## src/rtl/uart_tx_arbiter.sv

```systemverilog
// Round-robin arbiter that lets NUM_REQ byte sources share one UART transmitter.
// Under PKT_LOCK the owner keeps the grant until it has sent a byte flagged last.
module uart_tx_arbiter #(
    parameter int NUM_REQ  = 4,
    parameter int PKT_LOCK = 1
) (
    input  logic                 clk,
    input  logic                 reset,
    input  logic [NUM_REQ-1:0]   req_valid,
    input  logic [8*NUM_REQ-1:0] req_data,
    input  logic [NUM_REQ-1:0]   req_last,
    output logic [NUM_REQ-1:0]   req_ready,
    output logic [NUM_REQ-1:0]   grant,
    output logic                 tx_write,
    output logic [7:0]           tx_data,
    input  logic                 tx_busy
);

    localparam int IDX_W = (NUM_REQ > 1) ? $clog2(NUM_REQ) : 1;

    typedef enum logic [2:0] {
        IDLE,
        ARB,
        SEND,
        SETTLE,
        WAIT
    } state_t;

    state_t             state;
    logic [IDX_W-1:0]   owner;
    logic [IDX_W-1:0]   last_owner;
    logic               last_q;
    logic [IDX_W-1:0]   rr_idx;
    logic               rr_found;
    logic [NUM_REQ-1:0] rr_oh;
    logic [NUM_REQ-1:0] owner_oh;

    function automatic logic [IDX_W-1:0] wrap_add(input logic [IDX_W-1:0] base, input int step);
        int sum;
        sum = (int'(base) + step) % NUM_REQ;
        return IDX_W'(sum);
    endfunction

    // Search starts just after the previous owner, so it has lowest priority.
    always_comb begin
        // NOTE: every combinational output gets a default first so no path leaves it unassigned (no latch).
        rr_found = 1'b0;
        rr_idx   = last_owner;
        for (int k = 1; k <= NUM_REQ; k++) begin
            if (!rr_found && req_valid[wrap_add(last_owner, k)]) begin
                rr_found = 1'b1;
                rr_idx   = wrap_add(last_owner, k);
            end
        end
    end

    assign rr_oh    = NUM_REQ'(1) << rr_idx;
    assign owner_oh = NUM_REQ'(1) << owner;

    always_ff @(posedge clk) begin
        if (reset) begin
            state      <= IDLE;
            grant      <= '0;
            req_ready  <= '0;
            tx_write   <= 1'b0;
            tx_data    <= 8'h00;
            last_q     <= 1'b0;
            owner      <= '0;
            last_owner <= IDX_W'(NUM_REQ - 1);
        end else begin
            // NOTE: pulses default low every cycle, so any assertion below lasts exactly one cycle.
            tx_write  <= 1'b0;
            req_ready <= '0;
            unique case (state)
                IDLE: begin
                    grant <= '0;
                    if (|req_valid) state <= ARB;
                end
                ARB: begin
                    if (rr_found) begin
                        owner <= rr_idx;
                        grant <= rr_oh;
                        state <= SEND;
                    end else begin
                        grant <= '0;
                        state <= IDLE;
                    end
                end
                SEND: begin
                    if (!tx_busy && req_valid[owner]) begin
                        tx_write  <= 1'b1;
                        req_ready <= owner_oh;
                        tx_data   <= req_data[{owner, 3'b000} +: 8];
                        last_q    <= req_last[owner];
                        state     <= SETTLE;
                    end
                end
                // The transmitter raises busy one cycle after the write; skip that cycle.
                SETTLE: state <= WAIT;
                WAIT: begin
                    if (!tx_busy) begin
                        if ((PKT_LOCK != 0) && !last_q) begin
                            state <= SEND;
                        end else begin
                            last_owner <= owner;
                            grant      <= '0;
                            state      <= ARB;
                        end
                    end
                end
                default: state <= IDLE;
            endcase
        end
    end

endmodule
```

## config.mk

```make
export PLATFORM = ihp-sg13g2
export DESIGN_NAME = uart_tx_arbiter
export DESIGN_NICKNAME = d
export VERILOG_FILES = /design/src/rtl/uart_tx_arbiter.sv
export SDC_FILE = /design/constraint.sdc
export NUM_CORES = 1
export LEC_CHECK = 0
export BUFFER_PORTS_ARGS = -buffer_cell sg13g2_buf_4
export CAP_MARGIN = 20
export CORE_UTILIZATION = 45
export CTS_CLUSTER_SIZE = 5
export DETAILED_ROUTE_END_ITERATION = 10
export GPL_TIMING_DRIVEN = 0
export PLACE_DENSITY_LB_ADDON = 0.25
export SETUP_SLACK_MARGIN = 0.4
export SYNTH_ARGS = -nofsm -noshare
export SYNTH_HDL_FRONTEND = slang
export SYNTH_SLANG_ARGS = --single-unit
```

## constraint.sdc

```tcl
create_clock -name clk -period 0.9 [get_ports clk]
set_input_delay 0.18 -clock clk [delete_from_list [all_inputs] [get_ports clk]]
set_output_delay 0.18 -clock clk [all_outputs]
set_load 0.01 [all_outputs]
```

### Yosys cells after proc, flatten, opt, wreduce, memory -nomap -nowiden

Index checks and enable logic that the tools add are counted.

| word-level totals | value |
|---|---|
| bits in registers | 25 |
| input bits | 43 |
| output and inout port bits | 17 |
| word-level logic and storage cells | 80 |

| cells by class | value |
|---|---|
| add/sub/neg operators | 4 |
| order comparisons | 5 |
| eq/ne operators | 8 |
| shifts and indexed selects | 3 |
| muxes and demuxes | 31 |
| bitwise gates (word level) | 3 |
| reduce and logical (&&, ||, !) cells | 18 |

Operator list:

| operator | number |
|---|---|
| $shiftx A32 B6 Y8 | 1 |
| $lt A2 B3 Y1 const B | 5 |
| $pmux W3 S5 | 1 |
| $bmux W1 S2 | 6 |
| $mux W2 | 6 |
| $mux W4 | 3 |
| $pmux W4 S3 | 1 |
| $mux W1 | 11 |
| $mux W3 | 3 |
| $reduce_and A3 Y1 | 3 |
| $ne A2 B2 Y1 const B | 4 |
| $shl A1 B2 Y4 const A | 2 |
| $eq A3 B2 Y1 const B | 2 |
| $add A2 B1 Y2 const B | 2 |
| $add A2 B2 Y2 const B | 2 |
| $logic_and A1 B1 Y1 | 4 |
| $logic_not A1 Y1 | 4 |
| $reduce_and A2 Y1 | 2 |
| $reduce_or A4 Y1 | 1 |
| $eq A3 B1 Y1 const B | 1 |
| $eq A3 B3 Y1 const B | 1 |
| $logic_not A3 Y1 | 1 |
| $not A1 Y1 | 3 |
| $reduce_bool A3 Y1 | 1 |
| other kinds (2) | 2 |

### Logic depth before layout (Yosys ltp)

Gate-level depths: netlist (run 1).

| depth | value |
|---|---|
| depth after elaboration | 16 |
| gate-level depth with buffers | 6 |
| depth with buffers taken out | 5 |

### Least setup slack after synthesis (run 1)

No wires, ideal clock.

| path | value |
|---|---|
| kind | flip-flop to flip-flop |
| start | register owner[0] |
| end | register last_q |
| setup time | 0.127 ns |
| arrival time | 0.808 ns |
| required time | 0.773 ns |
| setup slack | -0.035 ns |
| cell stages (with the launch flop) | 7 |
| buffers on the path | 2 |
| clock period less this slack | 0.935 ns |
| cells stage by stage | dfrbpq_1 > buf_8 > mux4_1 > nand3_1 > buf_4 > nand2_1 > a21oi_1 |

| on the way | value |
|---|---|
| word-level cells in the longest chain between the ends | 4 |
| elaborated cells between the ends (all ways) | 6 |
| those cells by class | mux: 4; reduce/logical: 2 |

Ends and longest elaborated chain:

| item | line | RTL |
|---|---|---|
| start, declared | 30 | `logic [IDX_W-1:0] owner;` |
| start signal, assigned | 81 | `owner <= rr_idx;` |
| $bmux W1 S2 | 90 | `if (!tx_busy && req_valid[owner]) begin` |
| $mux W1 (implied by the code) | 90 |  |
| $logic_and A1 B1 Y1 | 90 |  |
| $reduce_and A2 Y1 (no source line) | -- |  |
| end signal, assigned | 94 | `last_q <= req_last[owner];` |
| end, declared | 32 | `logic last_q;` |

Several ways; a longest one is shown, not always the timed one. The select of a mux whose other input is x is not followed.
A chain may end at the register's enable or synchronous reset.

### Worst setup path in the final report (run 1)

| path | value |
|---|---|
| start | register owner[0] |
| end | register tx_data[0] |

| on the way | value |
|---|---|
| word-level cells in the longest chain between the ends | 4 |
| elaborated cells between the ends (all ways) | 5 |
| those cells by class | shift: 1; mux: 2; reduce/logical: 2 |

Ends and longest elaborated chain:

| item | line | RTL |
|---|---|---|
| parallel branches: the longest is 4 deep, another holds $shiftx A32 B6 Y8 | -- |  |
| end signal, assigned | 93 | `tx_data <= req_data[{owner, 3'b000} +: 8];` |
| end, declared | 15 | `output logic [7:0] tx_data,` |

Parallel ways; which one is timed is not known. The select of a mux whose other input is x is not followed.

==> impl_metrics.csv, run 1 <==
group,metric,value,unit
pwr,vdd_drop_max,0.00671,V
timing,drv_fanout,0,
place,hpwl,5280,µm
hold_path,hold_class,"in2reg",
cts,root_buffer,"buf_4",
pwr,p_per_area,741,nW/µm²
place,gp_congestion,0.537,
detailed_routing,wl_per_cell,25.6,µm
global_route,antenna_found_initial,0,
finish,final_nets,311,
cts,clkSlewWorstSetupHoldPaths,50,ps
finish,antenna_cells,0,
cts,cts_buffers,5,
outcome,status,"finished with violations",
timing,hold_viol_final,0,
cts,insertion_delay,200,ps
timing,min_period_over_period,1.19,
critical_path,r2r_setup_slack,-170,ps
yosys,yosysTopAreaCellShare,0.468,
finish,layout_common_cells,"buf_4 (52), buf_1 (27), tiehi (25)",
critical_path,end_kind,"flip-flop",
detailed_routing,finalWirelength,6880,µm
timing,setup_ws,-167,ps
yosys,synth_top_area_cell,"dfrbpq_1",
detailed_routing,vias,1459,
critical_path,crit_path_start_kind,"flip-flop",
cts,htree_levels,2,
finish,final_common_cell,"buf_4",
cts,cts_tree,"built",
timing,setup_viol,17,
timing,worst_slew_pin_slew,182,ps
global_route,grt_pass1_vias,1505,
yosys,syn-mean-instance-area,18.3,µm²
floorplan,taps,0,
global_route,grtUsageTotal,0.0789,
floorplan,die_x,111,µm
floorplan,core_area,5450,µm²
critical_path,cp.arrival,1140,ps
yosys,ys_ff_latch,25,
floorplan,fp-row-count,19,
floorplan,start_util,0.481,
finish,drive_gt1_frac,0.439,
pwr,p_leak,112,nW
cts,hold_buffers,0,
timing,drv_slew,0,
job,max-cap-violations,0,
global_route,overflow,0,
global_route,grt_max_degree,9,
floorplan,dieArea,12400,µm²
floorplan,die_y,111,µm
floorplan,io_pins,60,
critical_path,crit_type,"reg2reg",
yosys,synthTopCellsByArea,"dfrbpq_1 (47%), mux4_1 (15%), nand2_1 (6.1%)",
yosys,syn_inst,143,
outcome,violations,"setup timing",
detailed_routing,drt-initial-drc-count,58,
finish,syn_to_final_growth,66.7,%
cts,cts.path.max_buffers,2,
finish,final_util,0.801,
detailed_routing,drc,0,
yosys,ys_seq_area_frac,0.468,
finish,final_cell_area,4360,µm²
critical_path,worstPathMaxFanout,8,
global_route,grt_pass1_wl,10400,µm
place,placed_area,3760,µm²
yosys,synthDistinctLibCells,29,
critical_path,critical_path_required,970,ps
timing,slew_headroom,0.927,
timing,fin_skew,6.14,ps
timing,post-route-min-period,1070,ps
cts,clock_sinks,25,
timing,grt_setup_unrepaired,"true",
detailed_routing,antenna_left,0,
yosys,yosys_warnings,1,
detailed_routing,firstDrtPassIters,4,
detailed_routing,viasPerCell,5.42,
yosys,syn_area,2620,µm²
timing,clock.fmax,937,MHz
place,port_buffers,59,
==> synth_stat cells <==
cell and n:
mux4_1 10, inv_1 2, and4_1 1, buf_8 1, nand3b_1 2, o21ai_1 3, and3_1 3, buf_2 3
nand2_1 22, a22oi_1 5, mux2_1 1, or3_1 1, and2_1 1, buf_4 1, nor4_2 2, nor2_2 1
nand2b_1 6, a221oi_1 1, a21o_1 2, or2_1 3, nand3_1 3, dfrbpq_1 25, nor3_1 3, a21oi_1 14
tiehi 1, buf_1 3, nor4_1 2, nor2_1 12, nor2b_1 9
==> repair_timing <==
| item | CTS | global route |
|---|---|---|
| endpoints found under the setup margin | 42 | 42 |
| pin swaps | 16 | 9 |
| resized for setup | 44 | 12 |
| setup buffers | 22 | 6 |
==> final cells by class <==
class / count / area [µm²]
Fill cell: 218 / 1080
Timing Repair Buffer: 94 / 1350
Clock buffer: 5 / 72.6
Clock inverter: 3 / 16.3
Buffer: 8 / 103
Tie cell: 25 / 181
Multi-Input combinational cell: 107 / 1380
Inverter: 2 / 10.9
Sequential cell: 25 / 1260
==> path summary, 6_finish.rpt <==
kind                            depth (start not counted)       endpoint       start
worst min-delay path                                    2  last_owner[0]       reset
worst min register to register                          2     tx_data[3]  tx_data[3]
worst max register to register                          7     tx_data[0]    owner[0]
worst max-delay path                                    7     tx_data[0]    owner[0]
==> sequential cells by signal, summed over array words and instances (netlist names) <==
register and count:
tx_data 8, grant 4, req_ready 4, state 3
last_owner 2, owner 2, last_q 1, tx_write 1
==> cells by family (layout without fill, tap and decap cells) <==
kind of cell    count (synthesis)  count (layout)  synth area share
compound gates                 25              25            0.0949
buf+inv                        10             112            0.0374
flops                          25              25             0.468
mux                            11              11             0.152
other cells                     1              25           0.00277
simple gates                   71              71             0.245
==> where the power goes <==
| group | internal, W | switching (W) |
|---|---|---|
| combinational | 0.000636 | 0.000412 |
| sequential | 0.00164 | 0.0000684 |
| clock | 0.000216 | 0.000260 |
==> routing by layer <==
metal   vias to the layer above  global-route usage  routed length, µm
Metal5                        -                   0                  0
Metal3                       54               0.103               2480
Metal2                      634               0.228               4120
Metal1                      769                   -                  -
Metal4                        2             0.00156                280
==> worst max-delay path: stages, from the launching register on <==
cell and delay (ps):
dfrbpq_2 200, buf_8 80, mux4_1 220, nand3_1 150, buf_4 120, buf_8 80, nand2_1 50, a21oi_2 50
==> per-stage QoR <==
| stage | std cells | setup TNS, ps | hold slack, ps | power [W] | setup WS (ps) |
|---|---|---|---|---|---|
| floorplan | 167 | -289 | 241 | 0.00222 | -33.7 |
| global placement | 226 | -1410 | 290 | 0.00246 | -129 |
| detailed placement | 233 | -3510 | 294 | 0.00250 | -326 |
| CTS | 263 | -2040 | 189 | 0.00315 | -176 |
| global route | 269 | -3370 | 182 | 0.00339 | -232 |
| finish | 269 | -2110 | 191 | 0.00323 | -167 |
Power figures use the tool's default switching activity.
==> run 2, diff against run 1 <==
--- a/config.mk
+++ b/config.mk
@@ -7,7 +7,7 @@
 export LEC_CHECK = 0
 export BUFFER_PORTS_ARGS = -buffer_cell sg13g2_buf_4
 export CAP_MARGIN = 20
-export CORE_UTILIZATION = 45
+export CORE_UTILIZATION = 40
 export CTS_CLUSTER_SIZE = 5
 export DETAILED_ROUTE_END_ITERATION = 10
 export GPL_TIMING_DRIVEN = 0
==> constraint.sdc (replaced) <==
create_clock -name clk -period 0.9 [get_ports clk]
set_input_delay 0.09 -clock clk [delete_from_list [all_inputs] [get_ports clk]]
set_output_delay 0.09 -clock clk [all_outputs]
set_load 0.01 [all_outputs]
==> impl_metrics.csv, run 2 (synthesis results as in run 1) <==
group,metric,value,unit
pwr,p_per_area,726,nW/µm²
cts,cts_tree,"built",
floorplan,core_area,6400,µm²
timing,hold_ws,90.7,ps
hold_path,hold-path-cell-count,2,
timing,grt_setup_unrepaired,"true",
finish,final_nets,315,
detailed_routing,wl_per_cell,25.2,µm
cts,cts_buffers,5,
timing,min_period_over_period,1.15,
finish,top_register,"tx_data",
cts,insertion_delay,200,ps
job,max-cap-violations,0,
cts,htree_levels,2,
finish,largest_reg_flops,8,
finish,reg_top3,"tx_data x8, grant x4, req_ready x4",
timing,drv_fanout,0,
floorplan,start_util,0.409,
finish,drive_gt1_frac,0.546,
global_route,grt_max_degree,9,
detailed_routing,metal3_length,2640,µm
detailed_routing,wl_metal4,152,µm
floorplan,die_y,116,µm
hold_path,hold_class,"in2reg",
timing,clock.fmax,969,MHz
global_route,antenna_found_initial,0,
timing,drv_slew,0,
detailed_routing,finalWirelength,6880,µm
finish,antenna_cells,0,
timing,setup_ws,-132,ps
cts,root_buffer,"buf_4",
finish,syn_to_final_growth,76.0,%
floorplan,die_x,116,µm
detailed_routing,antenna_left,0,
outcome,status,"finished with violations",
floorplan,taps,0,
cts,clkSlewWorstSetupHoldPaths,50,ps
detailed_routing,firstDrtPassIters,4,
floorplan,fp-row-count,21,
cts,cts.path.max_buffers,2,
critical_path,crit_path_start_kind,"flip-flop",
pwr,power,0.00334,W
global_route,grtUsageTotal,0.0692,
critical_path,ff2ff_path_depth,6,
place,hpwl,4720,µm
place,gp_congestion,0.525,
critical_path,critical_path_required,980,ps
detailed_routing,viasPerCell,5.32,
timing,post-route-min-period,1030,ps
global_route,overflow,0,
pwr,vdd_drop_max,0.00384,V
timing,slew_headroom,0.901,
cts,clock_sinks,25,
place,port_buffers,59,
finish,final_common_cell,"buf_4",
critical_path,end_kind,"flip-flop",
timing,hold_viol_final,0,
timing,fin_skew,5.01,ps
place,dp_slack,-325,ps
outcome,violations,"setup timing",
detailed_routing,vias,1451,
floorplan,io_pins,60,
detailed_routing,drc,0,
detailed_routing,drt-initial-drc-count,95,
global_route,grt_pass1_wl,10200,µm
global_route,grt_pass1_vias,1470,
timing,setup_viol,22,
finish,final_util,0.720,
detailed_routing,wl_metal2,4090,µm
critical_path,crit_type,"reg2reg",
critical_path,worstPathMaxFanout,3,
finish,layout_common_cells,"buf_4 (52), buf_1 (25), tiehi (25)",
floorplan,dieArea,13400,µm²
pwr,p_leak,163,nW
critical_path,cp.arrival,1110,ps
timing,finalSetupTns,-1970,ps
timing,worst_slew_pin_slew,247,ps
cts,hold_buffers,0,
run 2: through the flow:
step | cells | instance area [µm²]
global route | 273 | 4610
detailed placement | 233 | 3750
CTS | 262 | 4310
floorplan | 167 | 2850
global placement | 226 | 3700
finish | 273 | 4610
run 2: timing repair:
action | in CTS | in global routing
setup endpoints to repair | 42 | 42
setup buffers | 21 | 11
pin swaps | 13 | 27
gates resized for setup | 51 | 44
run 2: final timing paths:
check / start / endpoint / slack, ps
setup / recovery: owner[0] / req_ready[3] / -130
hold / removal: reset / last_owner[0] / 90
hold reg to reg: tx_data[1] / tx_data[1] / 320
setup reg to reg: owner[0] / req_ready[3] / -130
run 2: cell type report:
cell class | instances | area, µm²
clock buffer | 5 | 72.6
multi-input combinational | 107 | 1480
sequential | 25 | 1250
fill | 272 | 1790
clock inverter | 3 | 16.3
tie | 25 | 181
timing repair buffer | 98 | 1470
inverter | 2 | 12.7
buffer | 8 | 123
run 2: worst max-delay path: stages, from the launching register on:
cell and delay (ps):
dfrbpq_2 190, buf_8 70, mux4_1 210, nand3_1 130
buf_2 120, nor2_2 80, and3_1 120
run 2: metal layers:
layer   up-vias  track usage  part of all wire
Metal2      646        0.192              0.59
Metal3       26       0.0977              0.38
Metal1      779            -                 -
Metal5        -            0                 0
Metal4        0            0             0.022
run 2: report_power, final:
group	switching [W]	internal [W]
clock	0.000261	0.000216
combinational	0.000446	0.000705
sequential	0.0000756	0.00164
==> run 3, diff against run 2 <==
--- a/config.mk
+++ b/config.mk
@@ -5,6 +5,7 @@
 export SDC_FILE = /design/constraint.sdc
 export NUM_CORES = 1
 export LEC_CHECK = 0
+export ABC_AREA = 1
 export BUFFER_PORTS_ARGS = -buffer_cell sg13g2_buf_4
 export CAP_MARGIN = 20
 export CORE_UTILIZATION = 40
@@ -12,6 +13,7 @@
 export DETAILED_ROUTE_END_ITERATION = 10
 export GPL_TIMING_DRIVEN = 0
 export PLACE_DENSITY_LB_ADDON = 0.25
+export RECOVER_POWER = 25
 export SETUP_SLACK_MARGIN = 0.4
 export SYNTH_ARGS = -nofsm -noshare
 export SYNTH_HDL_FRONTEND = slang
==> impl_metrics.csv, run 3 <==
group,metric,value,unit
cts,cts_tree,"built",
floorplan,io_pins,60,
yosys,syn_area,2930,µm²
timing,drv_fanout,0,
finish,layout_common_cells,"buf_1 (56), buf_4 (49), o21ai_1 (28)",
yosys,yosysTopAreaCellShare,0.418,
critical_path,cp.arrival,1360,ps
global_route,antenna_found_initial,0,
critical_path,end_kind,"flip-flop",
hold_path,hold_class,"in2reg",
detailed_routing,drc,0,
timing,worst_slew_pin_slew,205,ps
critical_path,crit_path_start_kind,"flip-flop",
timing,post-route-min-period,1300,ps
floorplan,taps,0,
detailed_routing,vias,1869,
finish,final_common_cell,"buf_1",
job,max-cap-violations,0,
yosys,ys_ff_latch,25,
detailed_routing,drt-initial-drc-count,157,
detailed_routing,viasPerCell,5.07,
finish,top_register,"tx_data",
cts,cts.path.max_buffers,2,
yosys,yosys_warnings,1,
global_route,grtUsageTotal,0.0724,
yosys,yosysMostFrequentCell,"a21oi_1",
critical_path,ff2ff_path_depth,10,
critical_path,critical_path.max_stage_delay,210,ps
timing,clock.fmax,770,MHz
global_route,grt_pass1_wl,11600,µm
yosys,syn_inst,208,
detailed_routing,wl_per_cell,21.5,µm
yosys,ys_seq_area_frac,0.418,
cts,htree_levels,2,
timing,min_period_over_period,1.44,
critical_path,worstPathCellList,"buf_16 -> buf_16 -> nand2_2 -> o21ai_1 -> nand2_1 -> nand2_2 -> a21oi_2 -> xnor2_1 -> nand3_1 -> a21oi_1",
yosys,synth_ff_type,"dfrbpq_1",
floorplan,dieArea,14500,µm²
place,hpwl,5710,µm
timing,grt_setup_unrepaired,"true",
critical_path,crit_type,"reg2reg",
cts,cts_buffers,5,
detailed_routing,firstDrtPassIters,4,
timing,slew_headroom,0.918,
finish,final_util,0.747,
place,port_buffers,59,
outcome,violations,"setup timing",
floorplan,start_util,0.415,
finish,final_nets,411,
timing,fin_skew,9.72,ps
floorplan,fp-row-count,22,
hold_path,hold-path-cell-count,2,
floorplan,die_x,121,µm
timing,drv_slew,0,
critical_path,slowest_stage,"dfrbpq_2",
finish,drive_gt1_frac,0.409,
place,dp_slack,-697,ps
timing,setup_viol,24,
critical_path,worstPathMaxFanout,8,
pwr,p_per_area,732,nW/µm²
floorplan,core_area,7070,µm²
timing,hold_viol_final,0,
floorplan,die_y,121,µm
hold_path,min_from,"reset",
timing,setup_ws,-399,ps
global_route,grt_max_degree,9,
hold_path,holdPathEnd,"req_ready[2]",
cts,clock_sinks,25,
cts,insertion_delay,200,ps
global_route,overflow,0,
yosys,synth_top_area_cell,"dfrbpq_1",
critical_path,rr_endpoint,"grant[0]",
finish,antenna_cells,0,
critical_path,rr_startpoint,"last_owner[0]",
outcome,status,"finished with violations",
yosys,synthDistinctLibCells,27,
pwr,vdd_drop_max,0.00986,V
pwr,power,0.00386,W
global_route,grt_pass1_vias,1859,
place,gp_congestion,0.499,
finish,nFillCells,315,
finish,largest_reg_flops,8,
yosys,synthTopCellsByArea,"dfrbpq_1 (42%), a21oi_1 (13%), o21ai_1 (8.7%)",
yosys,synth_common_cells,"a21oi_1 (41), o21ai_1 (28), dfrbpq_1 (25), inv_1 (25), nand2_1 (17)",
yosys,syn-mean-instance-area,14.1,µm²
cts,clkSlewWorstSetupHoldPaths,60,ps
pwr,p_leak,168,nW
critical_path,critical_path_required,970,ps
finish,reg_top3,"tx_data x8, grant x4, req_ready x4",
critical_path,r2r_setup_slack,-400,ps
finish,syn_to_final_growth,80.1,%
cts,root_buffer,"buf_4",
detailed_routing,antenna_left,0,
detailed_routing,finalWirelength,7930,µm
[run 3: changes by cell type in the layout (fill, tap and decap cells not counted), sizes merged, moves of 5 or more]
| cell | change |
|---|---|
| buf | +33 |
| mux2 | +8 |
| nor2b | -8 |
| o21ai | +25 |
| a22oi | -5 |
| a21oi | +29 |
| nand2b | -5 |
| inv | +27 |
| mux4 | -10 |
| nand3 | +5 |
[run 3: stage by stage]
| step | instance area, µm² | TNS, ps | hold WS, ps | instances |
|---|---|---|---|---|
| after floorplan | 3270 | -908 | 150 | 232 |
| after global placement | 4120 | -2990 | 270 | 291 |
| after detailed placement | 4200 | -10000 | 267 | 302 |
| after CTS | 5050 | -4930 | 56.7 | 348 |
| after global routing | 5280 | -7850 | 53.6 | 369 |
| final | 5280 | -5810 | 61.1 | 369 |
[run 3: how the worst max path moves through the flow]
stage,start,endpoint,slack [ps],cells past startpoint
after global routing,last_owner[0],grant[3],-510,11
after CTS,last_owner[0],grant[0],-370,10
after detailed placement,owner[1],tx_data[4],-700,11
after global placement,last_owner[1],grant[0],-270,7
after floorplan,last_owner[0],state[1],-140,9
final,last_owner[0],grant[0],-400,10
[run 3: cell type report]
cell class              instances  area, µm²  area share
clock buffers                   5       72.6      0.0138
repair buffers                129       1830       0.347
tie cells                      25        181      0.0344
plain buffers                  10        185      0.0351
flip-flops and latches         25       1260       0.238
multi-input cells             143       1530       0.290
inverters                      29        205      0.0389
clock inverters                 3       16.3     0.00309
[run 3: kinds of logic after synthesis]
logic type	count (synthesis)	synth area share
AOI/OAI and AO/OA	71	0.224
and+or+nand+nor	59	0.173
buffers and inverters	39	0.107
DFF	25	0.418
muxes	9	0.0557
xor gates and xnor gates	4	0.0198
other	1	0.00248
[run 3: where the power goes]
| group | internal [W] | switching (W) | total (W) |
|---|---|---|---|
| Combinational | 0.000891 | 0.000731 | 0.00162 |
| Clock | 0.000216 | 0.000254 | 0.000470 |
| Sequential | 0.00169 | 0.0000776 | 0.00177 |
| Total | 0.00280 | 0.00106 | 0.00386 |
[run 3: per-layer routing]
metal | track usage | up-vias | wire length, µm
Metal4 | 0 | 0 | 179
Metal2 | 0.196 | 820 | 4810
Metal1 | - | 1014 | -
Metal3 | 0.105 | 35 | 2950
Metal5 | 0 | - | 0
[run 3: worst max-delay path: cells and delay by family, from the launching register on]
kind | cells | cell delay, ps
AO/OA/AOI/OAI | 3 | 310
XOR/XNOR | 1 | 180
buffers and inverters | 2 | 160
flip-flops | 1 | 210
AND/OR/NAND/NOR | 4 | 320
[run 3: timing repair]
item	4_1_cts	5_1_grt
setup buffers	38	21
gates resized for setup	73	9
pin swaps	16	14
setup endpoints to repair	42	42
hold buffers	0	0
endpoints found under the hold margin	0	0
